## src/rtl/fm_stream_ctrl.sv

```systemverilog
// Frame sequencer: per start, walks one raster frame of the FM buffer issuing one pixel read
// every INTERVAL cycles, then waits for the wrapper's output windows or an idle timeout.
module fm_stream_ctrl #(
    parameter int FM_WIDTH  = 56,
    parameter int FM_HEIGHT = 56,
    parameter int INTERVAL  = 8,
    parameter int TIMEOUT   = 1024,
    parameter int ADDR_W    = 12,
    parameter int DIM_W     = 6
) (
    input  logic              clk,
    input  logic              rst,
    input  logic              start,
    input  logic              abort,
    input  logic              hold,
    input  logic              cfg_mode,
    input  logic [DIM_W-1:0]  cfg_width,
    input  logic [DIM_W-1:0]  cfg_height,
    output logic              rd_en,
    output logic [ADDR_W-1:0] rd_addr,
    output logic              data_in_valid,
    output logic              verticle_sync,
    output logic              mode_in,
    input  logic              data_out_valid,
    output logic              busy,
    output logic              done,
    output logic              timeout,
    output logic              cfg_err
);
    localparam int CNT_W  = 2 * DIM_W;
    localparam int PACE_W = (INTERVAL > 2) ? $clog2(INTERVAL) : 1;
    localparam int IDLE_W = $clog2(TIMEOUT) + 1;
    localparam logic [DIM_W-1:0]  MAX_W     = DIM_W'(FM_WIDTH);
    localparam logic [DIM_W-1:0]  MAX_H     = DIM_W'(FM_HEIGHT);
    localparam logic [PACE_W-1:0] PACE_LAST = PACE_W'(INTERVAL - 1);
    localparam logic [IDLE_W-1:0] IDLE_LAST = IDLE_W'(TIMEOUT - 1);

    typedef enum logic [2:0] {S_IDLE, S_SYNC, S_STREAM, S_DRAIN, S_DONE} state_t;

    state_t             state;
    logic [PACE_W-1:0]  pace_cnt;
    logic [ADDR_W-1:0]  addr;
    logic [ADDR_W-1:0]  last_addr;
    logic [CNT_W-1:0]   expect_cnt;
    logic [CNT_W-1:0]   out_cnt;
    logic [IDLE_W-1:0]  idle_cnt;
    logic               to_flag;
    logic               mode_q;

    logic               cfg_ok;
    logic               win_pulse;
    logic [DIM_W-1:0]   half_w;
    logic [DIM_W-1:0]   half_h;
    logic [CNT_W-1:0]   frame_px;
    logic [CNT_W-1:0]   frame_win;
    logic [CNT_W-1:0]   out_cnt_nxt;

    assign cfg_ok = (cfg_width != '0) && (cfg_width <= MAX_W) &&
                    (cfg_height != '0) && (cfg_height <= MAX_H);
    assign half_w    = (cfg_width + DIM_W'(1)) >> 1;
    assign half_h    = (cfg_height + DIM_W'(1)) >> 1;
    assign frame_px  = CNT_W'(cfg_width) * CNT_W'(cfg_height);
    assign frame_win = CNT_W'(half_w) * CNT_W'(half_h);

    // out_cnt saturates at the expected count so surplus pulses are harmless
    assign win_pulse   = data_out_valid && (out_cnt != expect_cnt);
    assign out_cnt_nxt = out_cnt + CNT_W'(win_pulse);

    // abort suppresses the strobes in the cycle it is raised
    assign rd_en         = (state == S_STREAM) && (pace_cnt == '0) && !hold && !abort;
    assign verticle_sync = (state == S_SYNC) && !abort;
    assign done          = (state == S_DONE) && !abort;
    assign timeout       = done && to_flag;
    assign busy          = (state != S_IDLE);
    assign rd_addr       = addr;
    assign mode_in       = mode_q;

    always_ff @(posedge clk) begin
        if (rst) begin
            state         <= S_IDLE;
            pace_cnt      <= '0;
            addr          <= '0;
            last_addr     <= '0;
            expect_cnt    <= '0;
            out_cnt       <= '0;
            idle_cnt      <= '0;
            to_flag       <= 1'b0;
            mode_q        <= 1'b0;
            cfg_err       <= 1'b0;
            data_in_valid <= 1'b0;
        end else begin
            cfg_err       <= 1'b0;
            data_in_valid <= rd_en;
            case (state)
                S_IDLE: begin
                    if (start) begin
                        if (cfg_ok) begin
                            state      <= S_SYNC;
                            mode_q     <= cfg_mode;
                            last_addr  <= ADDR_W'(frame_px - CNT_W'(1));
                            expect_cnt <= cfg_mode ? frame_win : frame_px;
                            out_cnt    <= '0;
                        end else begin
                            cfg_err <= 1'b1;
                        end
                    end
                end
                S_SYNC: begin
                    pace_cnt <= '0;
                    addr     <= '0;
                    out_cnt  <= out_cnt_nxt;
                    state    <= S_STREAM;
                end
                S_STREAM: begin
                    out_cnt <= out_cnt_nxt;
                    if (!hold)
                        pace_cnt <= (pace_cnt == PACE_LAST) ? '0 : pace_cnt + PACE_W'(1);
                    if (rd_en) begin
                        addr <= addr + ADDR_W'(1);
                        if (addr == last_addr) begin
                            state    <= S_DRAIN;
                            idle_cnt <= '0;
                        end
                    end
                end
                S_DRAIN: begin
                    // idle_cnt = cycles elapsed since the last pulse (or since DRAIN entry)
                    out_cnt <= out_cnt_nxt;
                    if (out_cnt_nxt == expect_cnt) begin
                        state   <= S_DONE;
                        to_flag <= 1'b0;
                    end else if (data_out_valid) begin
                        idle_cnt <= IDLE_W'(1);
                    end else if (idle_cnt == IDLE_LAST) begin
                        state   <= S_DONE;
                        to_flag <= 1'b1;
                    end else begin
                        idle_cnt <= idle_cnt + IDLE_W'(1);
                    end
                end
                S_DONE: begin
                    state  <= S_IDLE;
                    mode_q <= 1'b0;
                    addr   <= '0;
                end
                default: state <= S_IDLE;
            endcase
            if (abort && (state != S_IDLE)) begin
                state  <= S_IDLE;
                mode_q <= 1'b0;
                addr   <= '0;
            end
        end
    end
endmodule

```

## config.mk

```make
export PLATFORM = asap7
export DESIGN_NAME = fm_stream_ctrl
export DESIGN_NICKNAME = d
export VERILOG_FILES = /design/src/rtl/fm_stream_ctrl.sv
export SDC_FILE = /design/constraint.sdc
export NUM_CORES = 1
export LEC_CHECK = 0
export ABC_AREA = 1
export BUFFER_PORTS_ARGS = -buffer_cell BUFx2_ASAP7_75t_R
export CORE_MARGIN = 1
export CORE_UTILIZATION = 42
export CORNER = BC
export CTS_CLUSTER_SIZE = 10
export DETAILED_ROUTE_END_ITERATION = 8
export PLACE_DENSITY = 0.63
export SYNTH_ARGS = -nofsm -noshare
export SYNTH_HDL_FRONTEND = slang
export SYNTH_SLANG_ARGS = --single-unit
```

## constraint.sdc

```tcl
# times in ps, capacitances in fF
create_clock -name clk -period 505 [get_ports clk]
set_clock_uncertainty 15 [all_clocks]
set_input_delay 75.75 -clock clk [delete_from_list [all_inputs] [get_ports clk]]
set_output_delay 75.75 -clock clk [all_outputs]
set_load 2 [all_outputs]
```

==> results.toml, run 1 <==
[status]
outcome = "finished, final reports clean"

[setup_path]
worstPathRequired_ps = 526
crit_type = "input pin to flip-flop"
start_kind = "input pin"
cp_slowest_cell = "FAx1"
cp_num_buf_inv = 4
reg2reg_slack_ps = 140
worstPathArrival_ps = 472
crit_path_frequent_cell = "FAx1"
regToRegEndpoint = "idle_cnt[3]"
r2r-start = "out_cnt[5]"
crit_path_start = "cfg_height[1]"
cp_max_fo = 7
cp_top_family = "adder cells"
path_cells = "BUFx2 > AND2x2 > FAx1 > INVx1 > XOR2x2 > FAx1 > INVx1 > FAx1 > FAx1 > FAx1 > MAJx2 > MAJx2 > XOR2x2 > INVx1 > AND3x1 > XOR2x2 > AOI21x1"
max_stage_delay_ps = 43
critPathCaptureType = "flip-flop"
r2r.worst_path.cells = 14

[route]
viasPerCell = 6.46
wl_m4_um = 98
detail_route.wl_per_cell_um = 1.68
dr_wl_m3_um = 834
ant_nets = 0
drtIter0Drc = 107
drc = 0
highest_layer = "M5"
wl_m2_um = 762
num_vias = 6614
drt_wl_total_mm = 1.72
dr.pass1.iters = 4

[logic_synthesis]
ys.warnings.count = 1
syn_area_per_cell_um2 = 0.115
ys_seq_area_share_pct = 20.0
syn_area_um2 = 101
syn_inst = 873
syn_nets = 913
yosys_register_bits = 69
synth_cell_types = 44

[sta]
finalHoldViolations = 0
finalSetupViolCount = 0
hold_slack_ps = 24.1
report.final.slew_viol_count = 0
rsz0062_at_grt = "false"
fin_crit_ps = 451
min_period_over_period_pct = 89.3
fmax_mhz = 2220
tightestPinTransition_ps = 104
final.setup.tns_ps = 0
max_slew_margin_pct = 67.5

[clocking]
cts_hold_buf = 0
cts_tree = "done"
clock_latency_ps = 47
cts_setup_buffers = 0
cts_htree_levels = 3
clockBufferDepth = 2
cts_buffers = 9
root_buffer = "BUFx4"
clock-sinks = 69
post_cts_resized = 0
cts.clk_slew.worst_paths_ps = 17

[cells_and_area]
nets = 947
num_antenna_cells = 0
area_growth_pct = 6.09
drive_above_1_share_pct = 31.7

[global_routing]
track_usage_pct = 7.11
grt_max_degree = 19
grt_pass1_wl_mm = 2.90
grt_pass1_vias = 6194
grt_overflow = 0

[worst_hold_path]
min_path_type = "flip-flop to flip-flop"
hold_path_depth = 1
whs_endpoint = "last_addr[7]"
hold_path_startpoint = "last_addr[7]"

[floorplanning]
io_pins = 39
die_area_um2 = 305
rows = 56
core-area_um2 = 233
die_y_um = 17.5
fp.dieW_um = 17.5
initial_utilization_pct = 43.2

[placed_design]
gp_congestion = 0.561
hpwlAfterDp_mm = 1.43
port_buffers = 38

[pwr]
leakage_nw = 72.5
ir_worst_vdd_uv = 3800
power_density_nw_per_um2 = 10000

[job]
maxCapViolations = 0
[state kept, by name, summed over array words and instances, names as in the netlist]
name,cells
idle_cnt,11
state,3
rd_addr,12
pace_cnt,3
out_cnt,12
expect_cnt,12
to_flag,1
cfg_err,1
last_addr,12
mode_in,1
data_in_valid,1
[cells by family (layout without fill, tap and decap cells)]
group | count (synthesis) | after routing | share of synthesized area, %
compound gates | 186 | 186 | 20.9
xor+xnor | 96 | 96 | 15.4
fa+ha+maj | 28 | 28 | 5.18
buf+inv | 187 | 226 | 9.52
flops | 69 | 69 | 20.0
simple gates | 307 | 307 | 29.0
[per-layer routing]
layer / vias up / global-route usage (%)
M1: 2809 / -
M2: 3566 / 17.6
M3: 221 / 14.2
M4: 18 / 1.29
M5: 0 / 1.36
M6: 0 / 0
M7: - / 0
[cell type report]
class                           count  area, um2
Sequential cell                    69       20.1
Timing Repair Buffer               51       3.91
Inverter                          159       6.98
Clock inverter                      5      0.423
Clock buffer                       11       1.11
Tap cell                          112       3.27
Fill cell                        1228        126
Multi-Input combinational cell    617       70.8
[where the power goes]
group          internal (W)  leakage [nW]  switching, W
Sequential         0.000256          11.3     0.0000306
Combinational      0.000287          60.1      0.000356
Clock             0.0000561          1.13     0.0000806
Total              0.000599          72.5      0.000468
[cells in the final DEF (no fill, tap or decap), types with 21 or more instances in the layout]
master	netlist	final
AND2x2	65	65
DFFHQNx1	69	69
XOR2x2	72	72
AOI21x1	37	37
OAI21x1	38	38
NOR2x1	69	69
INVx1	157	157
XNOR2x2	21	21
FAx1	21	21
AND3x1	50	50
BUFx2	17	39
AO21x1	42	42
NAND2x1	79	79
[through the flow]
| stage | power, W | area [um2] | cells | utilization [%] | setup WS (ps) |
|---|---|---|---|---|---|
| floorplan | 0.000881 | 101 | 873 | - | 24.7 |
| global placement | 0.000940 | 105 | 1008 | 45.2 | 7.73 |
| detailed placement | 0.000941 | 105 | 1008 | 45.2 | 4.15 |
| CTS | 0.00107 | 107 | 1024 | 45.8 | 56.9 |
| global route | 0.00111 | 107 | 1024 | 45.8 | 38.8 |
| finish | 0.00107 | 107 | 1024 | 45.8 | 54.1 |
[worst max-delay path by stage]
| stage | cells after the start | end | slack, ps |
|---|---|---|---|
| after detailed placement | 17 | last_addr[10] | 4 |
| final | 17 | last_addr[10] | 54 |
| after floorplan | 16 | last_addr[10] | 25 |
| after CTS | 17 | last_addr[10] | 57 |
| after global placement | 17 | last_addr[10] | 8 |
| after global routing | 17 | last_addr[10] | 39 |
[cells in the mapped netlist (all sizes together)]
cell type,n,share of area (%)
NAND2,86,7.9
NAND3,8,1.4
AO221,1,0.15
AO22,4,0.52
OR4,5,0.51
OR2,5,0.44
AND4,3,0.30
OR5,1,0.12
MAJ,7,0.91
AOI221,4,0.81
OA21,19,1.9
NOR3,5,0.93
DFFHQN,69,20
XOR2,74,12
AND2,67,5.9
INV,159,6.9
OA22,1,0.15
BUF,28,2.6
XNOR2,22,3.5
OA211,13,1.5
AO21,43,3.8
AOI22,4,0.58
AO32,15,1.7
OAI21,38,4.4
AND5,3,0.35
OAI22,6,0.87
NOR2,73,6.6
FA,21,4.3
AOI21,37,4.3
AOI211,1,0.17
AND3,51,4.6
No activity file was read; power rests on OpenSTA's default activity.
==> run 2, diff against run 1 <==
--- a/config.mk
+++ b/config.mk
@@ -5,7 +5,7 @@
 export SDC_FILE = /design/constraint.sdc
 export NUM_CORES = 1
 export LEC_CHECK = 0
-export ABC_AREA = 1
+export ABC_AREA = 0
 export BUFFER_PORTS_ARGS = -buffer_cell BUFx2_ASAP7_75t_R
 export CORE_MARGIN = 1
 export CORE_UTILIZATION = 42
==> run 2 against run 1 <==
Hold slack worse by 0.83 ps. Fmax down 2.1%. Cell area up 2.5%. Critical path depth unchanged. First-iteration DRC count up 43%. Cell count down 3.1%. Die area unchanged. Area after synthesis unchanged. Critical endpoint is now last_addr[11].
==> results.toml, run 2 <==
[cells_and_area]
drive_above_1_share_pct = 40.5
regArea_um2 = 20.1
multi_input_area_um2 = 73.4
mostFrequentLayoutCell = "INVx1"
area_growth_pct = 8.79
filler_cell_count = 1225
nets = 915
layout_common_cells = "90 x INVx1, 75 x XNOR2x2, 69 x DFFHQNx1, 66 x AND2x2, 47 x NAND2x1"
num_antenna_cells = 0
fin_util_pct = 47.0

[floorplanning]
io_pins = 39
core-area_um2 = 233
rows = 56
die_y_um = 17.5
fp.dieW_um = 17.5
initial_utilization_pct = 43.2
die_area_um2 = 305

[logic_synthesis]
yosys.cell_count.top_type = "INVx1"
synth-xor-area-share_pct = 16.2
yosys-top-cells-area = "DFFHQNx1 20%, XNOR2x2 12%, AND2x2 5.8%, FAx1 4.3%, NAND2x1 4.2%"
synth_top_area_share_pct = 20.0
synth_comb_area_leader = "simple AND/OR/NAND/NOR gates"
ys_seq_area_share_pct = 20.0
syn_area_um2 = 101
syn_nets = 869
async_reset_ff_share_pct = 0
synth-compound-area-share_pct = 18.9
synth_cell_types = 45
yosysTopAreaCell = "DFFHQNx1"
syn_inst = 829
synth-main-ff-cell = "DFFHQNx1"
syn_area_per_cell_um2 = 0.121
synth_fa_ha_area_share_pct = 6.75
synth_commonest_cells = "90 x INVx1, 75 x XNOR2x2, 69 x DFFHQNx1, 67 x AND2x2, 48 x NAND2x1"
ys.warnings.count = 1
synthSimpleGateAreaFrac_pct = 31.0
yosys_register_bits = 69

[sta]
hold_slack_ps = 23.2
final.setup.tns_ps = 0
rsz0062_at_grt = "false"
min_period_over_period_pct = 91.2
finalHoldViolations = 0
tightestPinTransition_ps = 118
finalSetupViolCount = 0
fmax_mhz = 2170
fin_crit_ps = 461
report.final.slew_viol_count = 0
max_slew_margin_pct = 63.1

[clocking]
cts_buffers = 9
cts.clk_slew.worst_paths_ps = 19
clock_latency_ps = 49
cts_setup_buffers = 0
post_cts_resized = 0
cts_htree_levels = 3
cts_tree = "done"
root_buffer = "BUFx4"
clockBufferDepth = 2
clock-sinks = 69
cts_hold_buf = 0

[route]
detail_route.wl_per_cell_um = 1.91
num_vias = 7106
ant_nets = 0
drt_wl_total_mm = 1.89
viasPerCell = 7.16
dr.pass1.iters = 3
drc = 0
drtIter0Drc = 153

[setup_path]
crit_type = "input pin to flip-flop"
r2r.worst_path.cells = 10
crit_path_frequent_cell = "FAx1"
path_cells = "BUFx2 > AND2x2 > FAx1 > BUFx3 > XOR2x2 > FAx1 > INVx1 > FAx1 > FAx1 > FAx1 > MAJx2 > MAJx2 > AO21x1 > NAND2x1 > AND3x1 > AO221x1 > OA211x2"
cp_max_fo = 7
critPathCaptureType = "flip-flop"
cp_slowest_cell = "FAx1"
worstPathArrival_ps = 484
worstPathRequired_ps = 528
start_kind = "input pin"
max_stage_delay_ps = 47

[status]
outcome = "finished, final reports clean"

[pwr]
power_density_nw_per_um2 = 10300
p_sw_w = 0.000418
ir_worst_vdd_uv = 3910
leakage_nw = 76.0
report.power.total_w = 0.00112
p_int_w = 0.000705
switching_share_pct = 37.2
pwr-share-clk_pct = 19.8
p_seq_share_pct = 24.5
pwr-share-comb_pct = 55.7

[global_routing]
grt_max_degree = 22
grt_overflow = 0
grt_pass1_wl_mm = 3.05
grt_pass1_vias = 6425
track_usage_pct = 7.56

[worst_hold_path]
min_path_type = "flip-flop to flip-flop"
hold_path_depth = 1

[placed_design]
gp_congestion = 0.575
hpwlAfterDp_mm = 1.52
port_buffers = 38

[job]
maxCapViolations = 0
## run 2: cell types whose count changed after synthesis, sizes merged, moves of 17 or more
| cell | previous run | this run |
|---|---|---|
| XNOR2 | 22 | 80 |
| INV | 159 | 91 |
| NAND2 | 86 | 49 |
| AOI21 | 37 | 6 |
| OAI21 | 38 | 14 |
| XOR2 | 74 | 21 |
| AND4 | 3 | 20 |
| NOR2 | 73 | 44 |
| OR3 | 0 | 47 |
## run 2: kinds of logic after synthesis
group	after synthesis
and+or+nand+nor	332
AOI/OAI and AO/OA	158
buffers and inverters	129
xor gates and xnor gates	101
adders and majority gates	40
DFF	69
## run 2: routing by layer
layer | routed length (um) | part of all wire, % | track usage [%] | vias up
M1 | - | - | - | 2902
M2 | 815 | 43 | 18.4 | 3923
M3 | 945 | 50 | 15.4 | 260
M4 | 103 | 5.4 | 1.21 | 21
M5 | 29 | 1.5 | 1.62 | 0
M6 | 0 | 0 | 0 | 0
M7 | 0 | 0 | 0 | -
## run 2: path summary, 6_finish.rpt
| check | slack (ps) | from | endpoint |
|---|---|---|---|
| max reg2reg | 136 | out_cnt[2] | idle_cnt[7] |
| max | 44 | cfg_width[2] | last_addr[11] |
| min | 23 | last_addr[8] | last_addr[8] |
| min reg2reg | 23 | last_addr[8] | last_addr[8] |
## run 2: power by group through the flow
stage / Combinational, W / Clock [W] / Sequential [W]
6_report: 0.000625 / 0.000222 / 0.000276
5_1_grt: 0.000652 / 0.000230 / 0.000278
3_5_place_dp: 0.000626 / 0 / 0.000284
3_3_place_gp: 0.000624 / 0 / 0.000284
4_1_cts: 0.000627 / 0.000224 / 0.000276
2_1_floorplan: 0.000572 / 0 / 0.000271
## run 2: stage by stage
step	std cells	cell area (um2)	setup slack, ps
finish	992	109	44.5
global route	992	109	28.0
CTS	992	109	43.9
detailed placement	976	107	-9.53
global placement	976	107	0.159
floorplan	829	101	-7.19
## run 2: worst max-delay path, delay by kind of cell
family	cells	cell delay, ps
XOR/XNOR	1	26
buffers and inverters	3	61
adder cells (fa/ha/maj)	7	217
AND/OR/NAND/NOR	3	47
AO/OA/AOI/OAI	3	54
## run 2: area by class of cell
class / count / share of cell area [%]
clock buffer: 15 / 2.39
timing repair buffer: 73 / 5.33
inverter: 91 / 3.65
clock inverter: 1 / 0.0933
tap: 112 / 2.99
sequential: 69 / 18.4
multi-input combinational: 631 / 67.1
==> run 3, diff against run 2 <==
--- a/config.mk
+++ b/config.mk
@@ -7,7 +7,7 @@
 export LEC_CHECK = 0
 export ABC_AREA = 0
 export BUFFER_PORTS_ARGS = -buffer_cell BUFx2_ASAP7_75t_R
-export CORE_MARGIN = 1
+export CORE_MARGIN = 1.2
 export CORE_UTILIZATION = 42
 export CORNER = BC
 export CTS_CLUSTER_SIZE = 10
==> run 3 against run 2 <==
First-iteration DRC count is 5.2% higher. Combinational power about the same. Die area rose by 4.6%. Routed wire length down 0.16%.
==> results.toml, run 3 (synthesized netlist as in run 2, its figures left out) <==
[pwr]
leakage_nw = 74.7
power_density_nw_per_um2 = 9640
report.power.total_w = 0.00104
ir_worst_vdd_uv = 3180

[sta]
setup_slack_ps = 48.7
report.final.slew_viol_count = 0
hold_slack_ps = 23.2
max_slew_margin_pct = 63.9
rsz0062_at_grt = "false"
fmax_mhz = 2190
fin_crit_ps = 456
finalHoldViolations = 0
finalSetupViolCount = 0
min_period_over_period_pct = 90.4
tightestPinTransition_ps = 116

[setup_path]
worstPathArrival_ps = 480
worstPathRequired_ps = 528
crit_path_frequent_cell = "FAx1"
crit_type = "input pin to flip-flop"
cp_slowest_cell = "FAx1"
start_kind = "input pin"
critPathCaptureType = "flip-flop"
cp_max_fo = 6
max_stage_delay_ps = 47
path_cells = "BUFx2 > BUFx3 > AND2x2 > XNOR2x2 > XNOR2x2 > AND2x2 > FAx1 > INVx1 > FAx1 > FAx1 > FAx1 > MAJx2 > MAJx2 > AO21x1 > NAND2x1 > AND3x1 > AO221x1 > OA211x2"

[cells_and_area]
instances_no_fill = 991
drive_above_1_share_pct = 40.4
nets = 915
mostFrequentLayoutCell = "INVx1"
layout_common_cells = "90 x INVx1, 75 x XNOR2x2, 69 x DFFHQNx1, 66 x AND2x2, 47 x NAND2x1"
num_antenna_cells = 0
area_growth_pct = 7.63

[route]
drc = 0
detail_route.wl_per_cell_um = 1.91
drtIter0Drc = 161
dr.pass1.iters = 4
drt_wl_total_mm = 1.89
num_vias = 7081
ant_nets = 0
viasPerCell = 7.15

[placed_design]
dp.cells = 976
pre_cts_slack_ps = -5.16
port_buffers = 38
hpwlAfterDp_mm = 1.53
gp_congestion = 0.553

[global_routing]
track_usage_pct = 7.14
grt_pass1_wl_mm = 3.08
grt_max_degree = 22
grt_pass1_vias = 6368
grt_overflow = 0

[clocking]
cts_htree_levels = 3
clock_latency_ps = 48
cts_tree = "done"
cts_hold_buf = 0
cts_buffers = 9
clockBufferDepth = 2
cts.clk_slew.worst_paths_ps = 17
post_cts_resized = 0
root_buffer = "BUFx4"
clock-sinks = 69
cts_setup_buffers = 0

[floorplanning]
die_y_um = 17.9
die_area_um2 = 319
io_pins = 39
fp.dieW_um = 17.9
initial_utilization_pct = 43.2
core-area_um2 = 233
rows = 56

[job]
maxCapViolations = 0

[worst_hold_path]
min_path_type = "flip-flop to flip-flop"

[status]
outcome = "finished, final reports clean"
run 3: cell type report:
cell class	instances	area [um2]
timing repair buffer	73	5.83
sequential	69	20.1
clock inverter	3	0.248
multi-input combinational	631	73.4
fill	1232	125
clock buffer	12	1.30
inverter	91	3.99
tap	112	3.27
run 3: where the power goes:
group	switching (W)	internal, W	total (W)
clock	0.0000762	0.0000644	0.000141
combinational	0.000309	0.000317	0.000625
sequential	0.0000291	0.000247	0.000276
run 3: metal layers:
layer	vias to the layer above	wire [um]	part of all wire, %	track usage [%]
M7	-	0	0	0
M6	0	0	0	0
M5	0	27	1.4	1.49
M4	23	95	5.0	0.922
M3	245	936	49	14.4
M2	3911	831	44	17.8
M1	2902	-	-	-
run 3: metrics by stage:
stage	area (um2)	TNS [ps]	util, %
finish	108	0	46.5
global route	108	0	46.5
CTS	108	0	46.5
detailed placement	107	-9.06	45.8
global placement	107	0	45.8
floorplan	101	-7.53	-
run 3: final timing paths:
kind,startpoint,endpoint,slack (ps),depth (start not counted)
max,cfg_width[2],last_addr[11],49,18
min,last_addr[8],last_addr[8],23,1
max reg2reg,out_cnt[2],idle_cnt[3],134,10
min reg2reg,last_addr[8],last_addr[8],23,1
run 3: critical path: cells and delay by family:
family          cells  cell delay (ps)
fa+ha+maj           6              181
xor+xnor            2               47
compound gates      3               55
buf+inv             3               57
simple gates        4               61
